### config.mk
export PLATFORM = asap7
export DESIGN_NAME = bus_command_generator
export DESIGN_NICKNAME = d
export VERILOG_FILES = /design/src/rtl/bus_command_generator.sv
export SDC_FILE = /design/constraint.sdc
export NUM_CORES = 1
export LEC_CHECK = 0
export BUFFER_PORTS_ARGS = -buffer_cell BUFx2_ASAP7_75t_R
export CAP_MARGIN = 30
export CELL_PAD_IN_SITES_DETAIL_PLACEMENT = 0
export CELL_PAD_IN_SITES_GLOBAL_PLACEMENT = 2
export CORE_ASPECT_RATIO = 0.6
export CORE_UTILIZATION = 28
export CORNER = BC
export DETAILED_ROUTE_END_ITERATION = 16
export PLACE_DENSITY_LB_ADDON = 0.2
export SLEW_MARGIN = 0
export SYNTH_ARGS = -nofsm -noshare
export SYNTH_HDL_FRONTEND = slang
export SYNTH_SLANG_ARGS = --single-unit
### constraint.sdc
# times in ps, capacitances in fF
create_clock -name clock -period 157 [get_ports clock]
set_clock_uncertainty 5 [all_clocks]
set_input_delay 23.55 -clock clock [delete_from_list [all_inputs] [get_ports clock]]
set_output_delay 23.55 -clock clock [all_outputs]
set_load 5 [all_outputs]
### src/rtl/bus_command_generator.sv
// Bus command generator: turns 8088 bus phases into IOR/IOW/MEMR/MEMW strobes
// with programmable strobe delay and wait states, and arbitrates hold requesters.
//
// Ports:
//   clock, reset_n        system clock, async active-low reset
//   cpu_clock_posedge     one-clock pulse at CPU clock rise
//   cpu_clock_negedge     one-clock pulse at CPU clock fall
//   RD_N, WR_N            CPU read / write request, active low
//   IO_OR_M, ALE          I/O(1) or memory(0) select; address latch enable
//   ready_in              external READY
//   hold_request          per-requester bus request (level)
//   dma_mem_to_io         per-requester direction: 1 = MEMR+IOW, 0 = IOR+MEMW
//   dma_xfer              granted requester starts one transfer (pulse)
//   cpu_ready             READY to CPU
//   HLDA, hold_ack        bus held / one-hot grant
//   dma_xfer_done         pulse at end of each DMA transfer
//   IOR_N..MEMW_N         bus command strobes, active low
//
// Build option: BUS_CMD_ROUND_ROBIN_EN selects round-robin arbitration
// (default: fixed priority, lowest index wins).

module bus_command_generator #(
   parameter int NUM_REQ   = 2,
   parameter int CMD_DELAY = 1,
   parameter int IO_WAIT   = 1,
   parameter int MEM_WAIT  = 0
) (
   input  logic               clock,
   input  logic               reset_n,
   input  logic               cpu_clock_posedge,
   input  logic               cpu_clock_negedge,
   input  logic               RD_N,
   input  logic               WR_N,
   input  logic               IO_OR_M,
   input  logic               ALE,
   input  logic               ready_in,
   input  logic [NUM_REQ-1:0] hold_request,
   input  logic [NUM_REQ-1:0] dma_mem_to_io,
   input  logic               dma_xfer,
   output logic               cpu_ready,
   output logic               HLDA,
   output logic [NUM_REQ-1:0] hold_ack,
   output logic               dma_xfer_done,
   output logic               IOR_N,
   output logic               IOW_N,
   output logic               MEMR_N,
   output logic               MEMW_N
);

   localparam int WW = (NUM_REQ > 1) ? $clog2(NUM_REQ) : 1;
   localparam int DMA_HOLD =
      ((IO_WAIT > MEM_WAIT) ? IO_WAIT : MEM_WAIT) + 1;

   typedef enum logic [1:0] {
      CPU_OWN,
      WAIT_IDLE,
      GRANT,
      RELEASE
   } state_t;

   state_t state, state_nx;

   logic [WW-1:0] winner;
   logic [WW-1:0] pick;
   logic          win_req;

   logic       cpu_req;
   logic       dly_hit;
   logic       wait_load;
   logic [1:0] dly_cnt;
   logic [3:0] cpu_cmd;
   logic [2:0] wait_cnt;

   logic       dma_armed;
   logic       dma_active;
   logic       dma_dir;
   logic [3:0] dma_cnt;

`ifdef BUS_CMD_ROUND_ROBIN_EN
   logic [WW-1:0] last_grant;

   // Search upward from the last granted index, wrapping to 0.
   always_comb begin
      int j;
      logic found;
      pick  = '0;
      found = 1'b0;
      j     = 0;
      for (int i = 1; i <= NUM_REQ; i++) begin
         j = (int'(last_grant) + i) % NUM_REQ;
         if (!found && hold_request[j[WW-1:0]]) begin
            pick  = j[WW-1:0];
            found = 1'b1;
         end
      end
   end

   always_ff @(posedge clock or negedge reset_n) begin
      if (!reset_n)
         last_grant <= WW'(NUM_REQ - 1);
      else if (state == WAIT_IDLE && state_nx == GRANT)
         last_grant <= winner;
   end
`else
   always_comb begin
      pick = '0;
      for (int i = NUM_REQ - 1; i >= 0; i--) begin
         if (hold_request[i[WW-1:0]])
            pick = i[WW-1:0];
      end
   end
`endif

   assign win_req = hold_request[winner];

   always_comb begin
      state_nx = state;
      unique case (state)
         CPU_OWN:
            if (cpu_clock_posedge && |hold_request)
               state_nx = WAIT_IDLE;
         WAIT_IDLE:
            if (cpu_clock_posedge && RD_N && WR_N && !ALE)
               state_nx = GRANT;
         GRANT:
            if (cpu_clock_posedge && !win_req
                && !dma_armed && !dma_active)
               state_nx = RELEASE;
         RELEASE:
            if (cpu_clock_posedge)
               state_nx = CPU_OWN;
         default:
            state_nx = CPU_OWN;
      endcase
   end

   always_ff @(posedge clock or negedge reset_n) begin
      if (!reset_n) begin
         state  <= CPU_OWN;
         winner <= '0;
      end else begin
         state <= state_nx;
         if (state == CPU_OWN && state_nx == WAIT_IDLE)
            winner <= pick;
      end
   end

   assign HLDA     = (state == GRANT);
   assign hold_ack = HLDA ? (NUM_REQ'(1) << winner) : '0;

   // Exactly one of RD_N/WR_N low is a legal CPU command.
   assign cpu_req = RD_N ^ WR_N;
   assign dly_hit = (CMD_DELAY == 0) ||
                    (cpu_clock_negedge &&
                     int'(dly_cnt) == CMD_DELAY - 1);
   assign wait_load = !HLDA && cpu_req &&
                      cpu_cmd == 4'b0 && dly_hit;

   always_ff @(posedge clock or negedge reset_n) begin
      if (!reset_n) begin
         cpu_cmd  <= '0;
         dly_cnt  <= '0;
         wait_cnt <= '0;
      end else begin
         if (HLDA || !cpu_req) begin
            cpu_cmd <= '0;
            dly_cnt <= '0;
         end else if (cpu_cmd == 4'b0) begin
            if (dly_hit)
               cpu_cmd <= { IO_OR_M & ~RD_N,
                            IO_OR_M & ~WR_N,
                           ~IO_OR_M & ~RD_N,
                           ~IO_OR_M & ~WR_N};
            else if (cpu_clock_negedge)
               dly_cnt <= dly_cnt + 2'd1;
         end
         if (wait_load)
            wait_cnt <= IO_OR_M ? 3'(IO_WAIT) : 3'(MEM_WAIT);
         else if (cpu_clock_posedge && wait_cnt != 3'd0)
            wait_cnt <= wait_cnt - 3'd1;
      end
   end

   assign cpu_ready = ready_in & (wait_cnt == 3'd0);

   always_ff @(posedge clock or negedge reset_n) begin
      if (!reset_n) begin
         dma_armed     <= 1'b0;
         dma_active    <= 1'b0;
         dma_dir       <= 1'b0;
         dma_cnt       <= '0;
         dma_xfer_done <= 1'b0;
      end else begin
         dma_xfer_done <= 1'b0;
         if (!HLDA) begin
            dma_armed  <= 1'b0;
            dma_active <= 1'b0;
         end else begin
            if (dma_xfer && !dma_armed && !dma_active)
               dma_armed <= 1'b1;
            if (dma_armed && cpu_clock_negedge) begin
               dma_armed  <= 1'b0;
               dma_active <= 1'b1;
               dma_dir    <= dma_mem_to_io[winner];
               dma_cnt    <= 4'(DMA_HOLD);
            end
            // ready_in low stretches the transfer.
            if (dma_active && cpu_clock_posedge && ready_in) begin
               if (dma_cnt == 4'd1) begin
                  dma_active    <= 1'b0;
                  dma_xfer_done <= 1'b1;
               end else begin
                  dma_cnt <= dma_cnt - 4'd1;
               end
            end
         end
      end
   end

   assign IOR_N  = ~(cpu_cmd[3] | (dma_active & ~dma_dir));
   assign IOW_N  = ~(cpu_cmd[2] | (dma_active &  dma_dir));
   assign MEMR_N = ~(cpu_cmd[1] | (dma_active &  dma_dir));
   assign MEMW_N = ~(cpu_cmd[0] | (dma_active & ~dma_dir));

endmodule

# After elaboration in Yosys (flattened, before gate mapping)
# Cells that the tools add are included.
# word_totals
regBits,20
inputBits,14
word_cells,115
output_inout_bits,9
# op_classes
add_sub_neg,3
magnitude_cmp,1
n_reduce_logical,38
n_shift,1
mux,35
n_eq_ne,7
bitwise,20
# op_table
cell,n
$mux 4,6
$logic_and 1x1->1,18
$mux 2,9
$mux 1,17
$not 1->1,8
$pmux 2 s4,1
$reduce_bool 2->1,4
$and 1x1->1,7
$logic_not 1->1,6
$mux 3,2
$eq 2x1->1 const B,2
$eq 2x2->1 const B,2
$eq 4x1->1 const B,1
$logic_not 2->1,2
$logic_not 4->1,1
$or 1x1->1,4
$reduce_and 2->1,2
$sub 4x1->4 const B,1
$logic_not 3->1,1
$ne 3x1->1 const B,1
$reduce_and 3->1,1
$reduce_bool 3->1,1
$sub 3x1->3 const B,1
$add 2x1->2 const B,1
6 further kinds,6

# Longest topological paths before layout
# Gate-level depths: netlist of run 1.
# depth
ltp_word,10
ltp_mapped,6
depth_no_buf,5

# Worst setup path after synthesis of run 1
# Ideal clock, no wire load.
# synth_timing
kind,flip-flop to flip-flop
from,register state[1]
to,register dma_cnt[3]
setup_time_ps,14.6
path_buffers,0
arrival_time_ps,141.3
required_time_ps,137.4
path_slack_ps,-4.0
stages_incl_launch_ff,5
path_cell_list,DFFASRHQNx1 INVx2 AND3x1 AND4x1 OA22x2
# synth_between
elab_chain_len,1
# synth_lines
item,line,rtl
"start, declared",61,"state_t state, state_nx;"
"start signal, assigned",142,state <= state_nx;
$eq 2x2->1,148,assign HLDA = (state == GRANT);
"end signal, assigned",205,dma_cnt <= 4'(DMA_HOLD);
"end signal, assigned",213,dma_cnt <= dma_cnt - 4'd1;
"end, declared",77,logic [3:0] dma_cnt;
# Every way passes these cells.
# A chain may end at the register's enable or synchronous reset.

# Worst setup path after layout of run 1
# layout_timing
from,register state[0]
to,output port hold_ack[0]
# layout_between
elab_chain_len,2
# layout_lines
item,line,rtl
$eq 2x2->1,148,
$mux 2,149,assign hold_ack = HLDA ? (NUM_REQ'(1) << winner) : '0;
"end, declared",42,"output logic [NUM_REQ-1:0] hold_ack,"
# Every way passes these cells.

==> results of run 1 <==
-- layer usage --
layer  vias to the layer above  global-route usage [%]  share of wire [%]
M5                           0                   1.315                3.2
M1                         575                       -                  -
M7                           -                       0                  0
M3                          74                   7.994                 40
M2                         797                   13.40                 48
M6                           0                       0                  0
M4                          13                   2.316                8.7
-- sequential cells by signal, summed over array words and instances (netlist names) --
name	cells
cpu_cmd	4
dma_cnt	4
wait_cnt	3
dly_cnt	2
state	2
dma_active	1
dma_armed	1
dma_dir	1
dma_xfer_done	1
winner	1
-- cells in the final DEF, fill, tap and decap left out --
cell and n:
BUFx3_ASAP7_75t_R 29, NAND2x1_ASAP7_75t_R 6, AO21x1_ASAP7_75t_R 5, OR4x1_ASAP7_75t_R 1, INVx1_ASAP7_75t_R 22, AO221x2_ASAP7_75t_R 1, OR3x1_ASAP7_75t_R 4, DFFASRHQNx1_ASAP7_75t_R 20
AND4x1_ASAP7_75t_R 3, NOR2x1_ASAP7_75t_R 7, BUFx6f_ASAP7_75t_R 6, BUFx2_ASAP7_75t_R 23, NAND2x2_ASAP7_75t_R 1, OR5x1_ASAP7_75t_R 1, AND2x2_ASAP7_75t_R 1, INVx3_ASAP7_75t_R 2
AOI21x1_ASAP7_75t_R 3, AND5x2_ASAP7_75t_R 2, BUFx8_ASAP7_75t_R 1, OR3x2_ASAP7_75t_R 1, XOR2x2_ASAP7_75t_R 1, OA22x2_ASAP7_75t_R 1, AO32x1_ASAP7_75t_R 1, OA211x2_ASAP7_75t_R 1
AND4x2_ASAP7_75t_R 1, TIEHIx1_ASAP7_75t_R 20, AOI22x1_ASAP7_75t_R 1, OA21x2_ASAP7_75t_R 19, AND5x1_ASAP7_75t_R 1, INVx2_ASAP7_75t_R 2, AND3x4_ASAP7_75t_R 2, AOI211x1_ASAP7_75t_R 2
AND3x1_ASAP7_75t_R 14
-- through the flow --
step	TNS (ps)	total power, uW	hold slack [ps]
after floorplan	-1.893	469.0	1.647
after global placement	0	553.4	28.52
after detailed placement	0	553.3	28.50
after CTS	-102.4	703.7	0.3755
after global routing	-166.3	748.3	0.3557
final	-101.9	724.3	1.631
-- area by class of cell --
cell class | instances | area [um2] | area share (%)
clock buffers | 4 | 0.3937 | 1.578
inverters | 26 | 1.225 | 4.909
multi-input cells | 80 | 8.719 | 34.95
flip-flops and latches | 20 | 7.582 | 30.39
well taps | 44 | 1.283 | 5.143
tie cells | 20 | 0.8748 | 3.507
repair buffers | 55 | 4.870 | 19.52
-- kinds of logic after synthesis --
kind of cell,after synthesis
flops,20
compound gates,34
other cells,1
simple gates,45
buf+inv,30
xor+xnor,1
-- worst reg2reg max path, stage delays in order (launching register included) --
cell and delay, ps:
DFFASRHQNx1_ASAP7_75t_R 59, BUFx3_ASAP7_75t_R 22, INVx3_ASAP7_75t_R 7, OA21x2_ASAP7_75t_R 26
AO21x1_ASAP7_75t_R 17, OA21x2_ASAP7_75t_R 16
-- power groups by stage --
stage	Clock, uW	Combinational, uW	Sequential [uW]
final	118	357	250
after global routing	123	371	254
after CTS	119	334	251
after detailed placement	0	294	259
after global placement	0	295	259
after floorplan	0	220	249
-- timing repair --
item                                    CTS  global route
pin swaps                                 0            10
setup buffers                             9             4
gates cloned                              0             0
hold endpoints to repair                 22             6
endpoints found under the setup margin    9            16
gates resized for setup                  17             6
hold buffers                              5             1
-- how the worst min path moves through the flow --
stage | from | endpoint | cells after the start
2_1_floorplan | reset_n | cpu_cmd[0] | 0
3_3_place_gp | hold_request[0] | winner | 2
3_5_place_dp | hold_request[0] | winner | 2
4_1_cts | reset_n | wait_cnt[2] | 2
5_1_grt | ALE | state[1] | 3
6_report | ALE | state[1] | 3
==> impl_summary.md, run 1 <==
Outcome
The flow ran to the end, but the final reports show violations. The checks that failed: setup timing.

Drt
Using the TritonRoute via totals, the vias-per-cell ratio works out to 5.859. For this block, the via count after detailed routing is 1459. In this run, the number of DRC markers left after iteration 0 of detailed routing was 18. The amount of wire on M4 after detailed routing is 35 um. The wire length after detailed routing is 401 um. The number of remaining DRC errors is 0. The routed length on M2 is 191 um.

The amount of wire on M3 after detailed routing is 161 um. The number of detailed-route iterations in the first pass is 2. The detail route stage leaves a number of antenna-violating nets equal to 0. The per-cell routed wire length is 1.610 um.

CTS
The root buffer selected by CTS is BUFx2_ASAP7_75t_R. The clock passes through at most 2 buffers. The TritonCTS clock tree is done.

The sink count of the clock tree is 20. TritonCTS created 3 clock buffers. The H-tree depth is 1. The clock latency on the worst-skew pair is 35 ps. The clock slew at the register clock pins of the worst setup and hold paths is 27 ps.

STA
The post-layout minimum cycle time is 179.3 ps. The max-slew violation count is 0. The number of endpoints failing setup at the final stage is 13.

The worst-case setup margin in the final layout is -22.31 ps. Headroom to the max-slew limit came out at 78.75%. Setup repair after global routing could not meet its margin everywhere. Dividing the final minimum period by the clock period gives 114.2%. For the pin with the worst max-slew slack, the measured transition is 68.01 ps.

The final count of hold timing violations is 0. Static timing analysis puts the maximum clock frequency at 5577 MHz.

Floorplan
The number of ports placed on the die boundary is 23. The initial utilization of the core area, before any placement, comes to 29.13%. The core outline area is 60.30 um2.

The x dimension of the die is 12.23 um. In this run the vertical extent of the chip is 8.136 um. The die covers 99.47 um2. The placement row count is 22.

Final layout
Of the cells placed in the final design, the portion with a size suffix greater than 1 is 45.85%. The count of placed standard cells in the final layout, fillers left out is 249. Relative to the synthesized area, the layout overhead comes to 41.99%. The final net count is 220. The antenna diode count is 0. The post-layout utilization of the core is 41.37%. With fillers left out, the area of the finished cells amounts to 24.95 um2. The layout has 326 filler cells.

Global route
The number of global-route vias before repair is 1352. In the global route stage, overall resource usage came out at 5.069%. The total congestion overflow after global routing is 0.

The first global-routing pass estimated 642 um of wire. Entering global routing, the biggest net connects 21 pins.

Synthesis
For this run, the leading register cell type out of synthesis is DFFASRHQNx1_ASAP7_75t_R. Ranked by instance count, the synthesized netlist is headed by 22 x INVx1_ASAP7_75t_R, 20 x DFFASRHQNx1_ASAP7_75t_R, 19 x OA21x2_ASAP7_75t_R. The flip-flop and latch count after synthesis is 20. Of all cell types, the one taking the most synthesized area is DFFASRHQNx1_ASAP7_75t_R. The share of synthesized area occupied by flip-flops and latches is 43.15%.

After technology mapping, the gate count stands at 131. Averaged over all synthesized cells, the footprint is 0.1341 um2. After Yosys synthesis, and, or, nand and nor cells account for 25.64% of the synthesized area. The netlist uses 30 different library cells. The synthesized-area fraction occupied by adder cells is 0%. The synthesized design devotes to its leading area cell type 43.15% of total area.

The xor/xnor cell area share of the yosys netlist is 0.9129%. For this run, asynchronously set or reset flops after synthesis account for 100.0%. Sorting the synthesized cells by area gives the leading types as DFFASRHQNx1_ASAP7_75t_R 43%, OA21x2_ASAP7_75t_R 11%, AND3x1_ASAP7_75t_R 7.5%, INVx1_ASAP7_75t_R 5.5%, NOR2x1_ASAP7_75t_R 3.5%. Among all cell types in the netlist, the one instantiated most often is INVx1_ASAP7_75t_R. For this run, the number of Yosys warnings is 1. After synthesis the cells add up to 17.57 um2. After synthesis, the largest family of logic cells by area is simple AND/OR/NAND/NOR gates. The synthesized netlist devotes 21.41% of its cell area to compound gates.

Placement
The number of placed cells counting well taps is 226. Before CTS, the worst setup slack after placement is 1.930 ps. The total cell area at the placement stage is 22.22 um2. The HPWL after detailed placement is 308.6 um.

Input and output buffers added on the ports amount to 22. The placer's final routability congestion estimate is 0.5304.

Worst setup path
Among cell families on the critical path, the largest total delay comes from flip-flops. The worst setup path is captured at an output pin. The highest-delay cell along the critical path is DFFASRHQNx1_ASAP7_75t_R.

Counting cells, the worst reg-to-reg path comes to 5. The internal reg-to-reg setup slack is -6 ps. The worst register-to-register path ends at wait_cnt[0]. In this run the worst setup path terminates at hold_ack[0].

The largest fanout on the critical path is 5. The critical path contains buffers and inverters numbering 2 combined. Counting stages on the worst path, the most repeated cell is BUFx3_ASAP7_75t_R.

For the worst setup path, the data arrival time is 151 ps. The type of element launching the critical path is a register. The worst register-to-register path begins at state[0]. The start point of the critical path is state[0]. The critical path is of the reg -> out type.

STA puts the critical path data required time at 128 ps. On the worst path, the slowest cell contributes a delay of 59 ps. The critical path depth is 3. Walking the worst path, the cells encountered are BUFx3, AND3x1, BUFx3.

Pwr
The share of total power consumed by net switching is 38.10%. Of the total power, the clock network draws 16.2%. In this run the power density over the cells is 29040 nW/um2. The share of total power in sequential cells is 34.5%. VDD sags by at most 8.257 mV. The static leakage is 0.01484 uW. Combinational logic burns 49.2% of the power. The internal power consumption is 448.3 uW. The net load switching power is 276.0 uW.

Min path
The type of the most critical hold path is in -> reg.

Job
Across the run, the number of max-cap violations was 0.
No activity file was read; power rests on OpenSTA's default activity.
==> run 2: changes to the inputs <==
--- a/config.mk
+++ b/config.mk
@@ -10,7 +10,7 @@
 export CELL_PAD_IN_SITES_DETAIL_PLACEMENT = 0
 export CELL_PAD_IN_SITES_GLOBAL_PLACEMENT = 2
 export CORE_ASPECT_RATIO = 0.6
-export CORE_UTILIZATION = 28
+export CORE_UTILIZATION = 33
 export CORNER = BC
 export DETAILED_ROUTE_END_ITERATION = 16
 export PLACE_DENSITY_LB_ADDON = 0.2
==> run 2 against run 1 <==
Net effect:
- non-clock buffer count grew 8
- cell count grew 1.6%
- clock power fell by 20%
- highest routed layer unchanged
- worst setup slack improved by 7.7 ps
- the run still ends with setup timing unresolved
- critical path depth is 3 higher
- die area decreased by 12%
- first-iteration DRC count decreased by 67%
- hold slack worse by 0.59 ps
- fmax increased by 4.5%
==> impl_summary.md, run 2 (synthesis results as in run 1) <==
Floorplan
The area of the die is 87.37 um2. Row generation in the floorplan step produced 20 rows. Pin placement for this block handled 23 I/O pins. The core outline area is 50.45 um2. The die span in y is 7.651 um. The x dimension of the die is 11.42 um.

For this configuration, the core starts out at a cell density of 34.83%.

CTS
After clock tree synthesis, the clock-pin slew on the worst setup and hold paths is 26 ps. The root buffer selected by CTS is BUFx2_ASAP7_75t_R. Clock tree synthesis inserted a total of 3 buffers. At the later pin of the worst-skew pair, clock insertion delay measures 36 ps.

The clock tree buffer depth is 2. Clock tree synthesis found a total of 20 sinks. The H-tree depth is 1. The TritonCTS clock tree is done.

STA
The smallest clock period supported by the final layout is computed as 171.6 ps. The normalized max-slew margin is 81.07%. The final count of hold timing violations is 0.

The peak clock frequency supported by timing is 5828 MHz. The worst-case setup margin in the final layout is -14.57 ps. The max-slew violation count is 0. Dividing the final minimum period by the clock period gives 109.3%. At the pin with the least slew margin, the transition time is 60.58 ps.

Setup repair after global routing could not meet its margin everywhere. Setup violations remaining at the end of the flow were counted as 11.

Final layout
The fill cell total of the finished layout is 274. The leading cell type in the layout, fill and taps excluded is BUFx3_ASAP7_75t_R. The sequential standard cell area is 7.582 um2. The antenna diode count is 0.

Leaving out fill and tap cells, the most frequent cells in the layout are 34 x BUFx3_ASAP7_75t_R, 24 x BUFx2_ASAP7_75t_R, 22 x INVx1_ASAP7_75t_R, 20 x DFFASRHQNx1_ASAP7_75t_R, 20 x TIEHIx1_ASAP7_75t_R. Cells with a size suffix above 1 make up 47.89% of the layout. The area of combinational cells with multiple inputs is 8.719 um2. For this run, the post-layout net count is 228. In the final layout, the registers with the most flip-flops are cpu_cmd (4), dma_cnt (4), wait_cnt (3). For this run, the number of standard cells in the final layout without fillers is 253. Summing all non-filler instances in the final layout gives an area of 25.52 um2.

The area growth from synthesis to layout is 45.23%.

Job
Max-cap violations in this run came to 0.

Global route
The largest net degree at the start of global routing is 18. The wire length of the first global-routing pass is 613 um. The number of global-route vias before repair came to 1356. The total routing resource utilization after global routing is 5.464%. For this run the aggregate overflow at the end of global routing stands at 0.

Pwr
The peak supply drop is 8.075 mV. The total power divided by cell area is 29130 nW/um2. The static leakage is 0.01563 uW.

Drt
Across all layers, the routed design uses 1493 vias. The number of remaining DRC errors is 0. After detailed routing, the average wire length per cell comes to 1.553 um.

The number of violations reported at the end of detailed-routing iteration 0 is 6. Once detail routing completed, the nets flagged for antenna violations numbered 0. The wire length after detailed routing is 393 um. After detailed routing, the number of vias per cell comes to 5.901. The number of detailed-route iterations in the first pass is 3.

Outcome
The final reports fail on setup timing. The run finished, with violations left.

Worst setup path
At the worst endpoint, the required time is 177 ps. The kind of cell adding the most delay to the critical path is flip-flops. The type of element launching the critical path is a register. The largest individual stage delay along the critical path comes from the cell DFFASRHQNx1_ASAP7_75t_R. The delay of the slowest cell on the worst path is 49 ps.

Together, buffers and inverters on the worst path number 3. Data arrives at the worst endpoint at 191 ps. Walking the worst path, the cells encountered are INVx2, BUFx3, BUFx6f, AND3x4, AND4x1, OA22x2. STA classifies the critical path endpoint as a register. The largest fanout on the critical path is 4. The critical path class is reg -> reg.

Placement
The estimated wirelength of the detail-placed design is 299.9 um. Routability-driven placement finished with a final weighted congestion of 0.5157. Buffers placed on the I/O ports in this run total 22. The total cell area at the placement stage is 22.45 um2. The number of placed cells counting well taps is 226.

Min path
The type of the most critical hold path is in -> reg.
[run 2: per-layer routing]
metal	part of all wire, %	up-vias	wire, um	track usage (%)
M1	-	591	-	-
M6	0	0	0	0
M2	48	833	187	14.29
M5	2.5	0	10	1.377
M7	0	-	0	0
M4	7.6	11	30	2.244
M3	42	58	164	9.008
[run 2: path summary, 6_finish.rpt]
kind	start	endpoint	slack, ps	cells after the start
worst min-delay path	ALE	state[1]	1	3
min in group asynchronous	reset_n	cpu_cmd[2]	9	3
worst max-delay path	state[1]	dma_cnt[3]	-15	6
worst min register to register	dma_dir	dma_dir	49	2
max in group asynchronous	reset_n	state[1]	96	4
worst max register to register	state[1]	dma_cnt[3]	-15	6
[run 2: metrics by stage]
stage	TNS (ps)	util, %	power (uW)	hold WS [ps]	setup WS, ps
final	-90.72	50.58	743.2	1.042	-14.57
after global routing	-135.7	50.58	767.3	0.5159	-18.18
after CTS	-62.35	48.99	714.6	0.4478	-14.26
after detailed placement	0	44.51	567.5	29.02	4.078
after global placement	0	44.51	565.2	28.34	6.717
after floorplan	-1.893	-	469.0	1.647	-1.893
[run 2: cell type report]
class,instances,share of cell area [%]
Clock buffer,3,0.8571
Tap cell,40,4.571
Multi-Input combinational cell,80,34.17
Sequential cell,20,29.71
Tie cell,20,3.429
Inverter,26,4.743
Clock inverter,1,0.2857
Timing Repair Buffer,63,22.23
[run 2: what timing repair did]
item / CTS / global route
endpoints found under the hold margin: 22 / 0
pin swaps: 4 / 10
resized for setup: 18 / 5
hold buffers: 7 / 0
endpoints found under the setup margin: 8 / 13
setup buffers: 11 / 5
[run 2: worst register-to-register path, stage by stage (launching register included)]
cell                     delay [ps]
DFFASRHQNx1_ASAP7_75t_R          49
INVx2_ASAP7_75t_R                15
BUFx3_ASAP7_75t_R                17
BUFx6f_ASAP7_75t_R               12
AND3x4_ASAP7_75t_R               20
AND4x1_ASAP7_75t_R               25
OA22x2_ASAP7_75t_R               19
[run 2: report_power, final]
group | internal (uW) | total (uW) | switching, uW | leakage (uW)
clock | 29.7 | 94.6 | 64.9 | 0.000179
combinational | 222 | 412 | 190 | 0.0133
sequential | 205 | 237 | 31.9 | 0.00214
total | 457 | 743 | 286 | 0.0156
==> run 3: changes to the inputs <==
--- a/config.mk
+++ b/config.mk
@@ -14,6 +14,7 @@
 export CORNER = BC
 export DETAILED_ROUTE_END_ITERATION = 16
 export PLACE_DENSITY_LB_ADDON = 0.2
+export RECOVER_POWER = 100
 export SLEW_MARGIN = 0
 export SYNTH_ARGS = -nofsm -noshare
 export SYNTH_HDL_FRONTEND = slang
==> run 3 against run 2 <==
Net effect:
- the flow still finishes with violations (setup timing)
- power fell by 0.29%
- clock power barely moved
- wire length fell by 0.25%
- critical path depth did not move
- critical endpoint unchanged
==> impl_summary.md, run 3 (synthesis results as in run 1) <==
CTS
The TritonCTS clock tree is done. In this run the number of H-tree levels came out at 1. Clock latency on the worst-skew pair, taken at its later pin, is 36 ps. The clock buffer count from CTS is 3.

The clock tree buffer depth is 2. Clock-pin slew was measured on the worst setup and hold paths at 26 ps. The sink count of the clock tree is 20. CTS placed an instance of BUFx2_ASAP7_75t_R at the clock tree root.

STA
The peak clock frequency supported by timing is 5828 MHz. The worst-case setup margin in the final layout is -14.59 ps. At the pin with the least slew margin, the transition time is 60.58 ps. The final-layout worst hold slack is 1.060 ps. The final count of hold timing violations is 0. Setup repair after global routing could not meet its margin everywhere. The number of endpoints failing setup at the final stage is 11. The routed design could run at a clock period as short as 171.6 ps.

The max-slew violation count is 0. Measured against its own limit, the worst slew margin works out to 81.07%. The period utilization is 109.3%.

Drt
The number of remaining DRC errors is 0. The post-detailed-route via-to-cell ratio is 5.889. The wire length after detailed routing is 392 um. The vias after detailed routing is 1490. The per-cell routed wire length is 1.549 um. The number of antenna-violating nets in the routed design is 0. The number of detailed-route iterations in the first pass is 3. The number of violations reported at the end of detailed-routing iteration 0 is 10.

Final layout
The count of placed standard cells in the final layout, fillers left out is 253. The area growth from synthesis to layout is 45.14%. In the layout the commonest cells are 33 x BUFx3_ASAP7_75t_R, 25 x BUFx2_ASAP7_75t_R, 22 x INVx1_ASAP7_75t_R, 20 x DFFASRHQNx1_ASAP7_75t_R, 20 x TIEHIx1_ASAP7_75t_R. At the end of the flow, the number of nets in the layout was 228.

In the final layout, the registers with the most flip-flops are cpu_cmd (4), dma_cnt (4), wait_cnt (3). At the end of the flow the core is filled with cells to 50.55%. The post-route netlist has 47.89% of its cells at a drive strength greater than 1. The antenna diode count is 0. After routing the design area is 25.50 um2.

The library cell used most frequently in the layout, excluding fill and tap cells, is BUFx3_ASAP7_75t_R.

Global route
Global routing consumed, over all layers together, 5.464% of the routing resources. The total congestion overflow after global routing is 0. Entering global routing, the biggest net connects 18 pins. The number of global-route vias before repair is 1356. The wire length of the first global-routing pass is 613 um.

Worst setup path
The required time of the critical path is 177 ps. The worst setup path is launched from a register. The largest fanout on the critical path is 4. The element type at the critical path end is a register.

The worst setup path is of the reg -> reg kind. STA puts the critical path data arrival time at 191 ps.

Min path
The tightest min-delay check is of the in -> reg type.

Pwr
Power spread over the standard cell area amounts to 29060 nW/um2. IR analysis of the VDD net gives a maximum drop of 8.057 mV. The analysis attributes to cell leakage a power of 0.01561 uW. The overall power after layout is 741.1 uW.

Floorplan
The core outline area is 50.45 um2. The starting density of the core is 34.83%. The number of ports placed on the die boundary is 23.

The area of the die is 87.37 um2. The die span in y is 7.651 um. The die is 11.42 um wide. Row generation in the floorplan step produced 20 rows.

Placement
The total of buffers placed on input and output ports is 22. In this run, placement finished with an instance count of 226. The estimated wirelength of the detail-placed design is 299.9 um. The placer's final routability congestion estimate is 0.5157. In this run the cell area measured after placement is 22.45 um2.

Job
Across the run, the number of max-cap violations was 0.

Outcome
The final reports fail on setup timing. The flow ran to the end, but the final reports show violations.
[run 3: timing repair]
item | CTS | global route
setup buffers | 11 | 5
hold buffers | 7 | 0
pin swaps | 4 | 10
endpoints found under the hold margin | 22 | 0
endpoints found under the setup margin | 8 | 13
gates resized for setup | 18 | 5
[run 3: worst max-delay path, cell delays in order, from the launching register on]
cell,delay (ps)
DFFASRHQNx1_ASAP7_75t_R,49
INVx2_ASAP7_75t_R,15
BUFx3_ASAP7_75t_R,16
BUFx6f_ASAP7_75t_R,12
AND3x4_ASAP7_75t_R,20
AND4x1_ASAP7_75t_R,25
OA22x2_ASAP7_75t_R,19
[run 3: area by class of cell]
class | count | area (um2)
Clock buffer | 3 | 0.2187
Clock inverter | 1 | 0.07290
Fill cell | 275 | 24.95
Inverter | 26 | 1.210
Multi-Input combinational cell | 80 | 8.719
Sequential cell | 20 | 7.582
Tap cell | 40 | 1.166
Tie cell | 20 | 0.8748
Timing Repair Buffer | 63 | 5.657
[run 3: per-stage QoR]
| stage | setup TNS, ps | setup slack [ps] |
|---|---|---|
| 6_report | -93.36 | -14.59 |
| 3_5_place_dp | 0 | 4.078 |
| 2_1_floorplan | -1.893 | -1.893 |
| 5_1_grt | -138.7 | -18.18 |
| 3_3_place_gp | 0 | 6.717 |
| 4_1_cts | -62.35 | -14.26 |
[run 3: worst paths after layout]
| kind | endpoint | slack (ps) | start | depth (start not counted) |
|---|---|---|---|---|
| min in group asynchronous | cpu_cmd[2] | 9 | reset_n | 3 |
| worst min register to register | dma_dir | 49 | dma_dir | 2 |
| worst max-delay path | dma_cnt[3] | -15 | state[1] | 6 |
| max in group asynchronous | state[1] | 96 | reset_n | 4 |
| worst min-delay path | state[1] | 1 | ALE | 3 |
| worst max register to register | dma_cnt[3] | -15 | state[1] | 6 |
[run 3: where the power goes]
group	internal (uW)	leakage (uW)	total (uW)	switching, uW
Combinational	221	0.0133	410	189
Sequential	205	0.00214	236	31.7
Clock	29.7	0.000179	94.7	65.0
[run 3: per-layer routing]
metal	global-route usage (%)	routed length [um]	vias up
M4	2.244	30	11
M6	0	0	0
M3	9.008	164	58
M1	-	-	591
M7	0	0	-
M2	14.29	187	830
M5	1.377	10	0
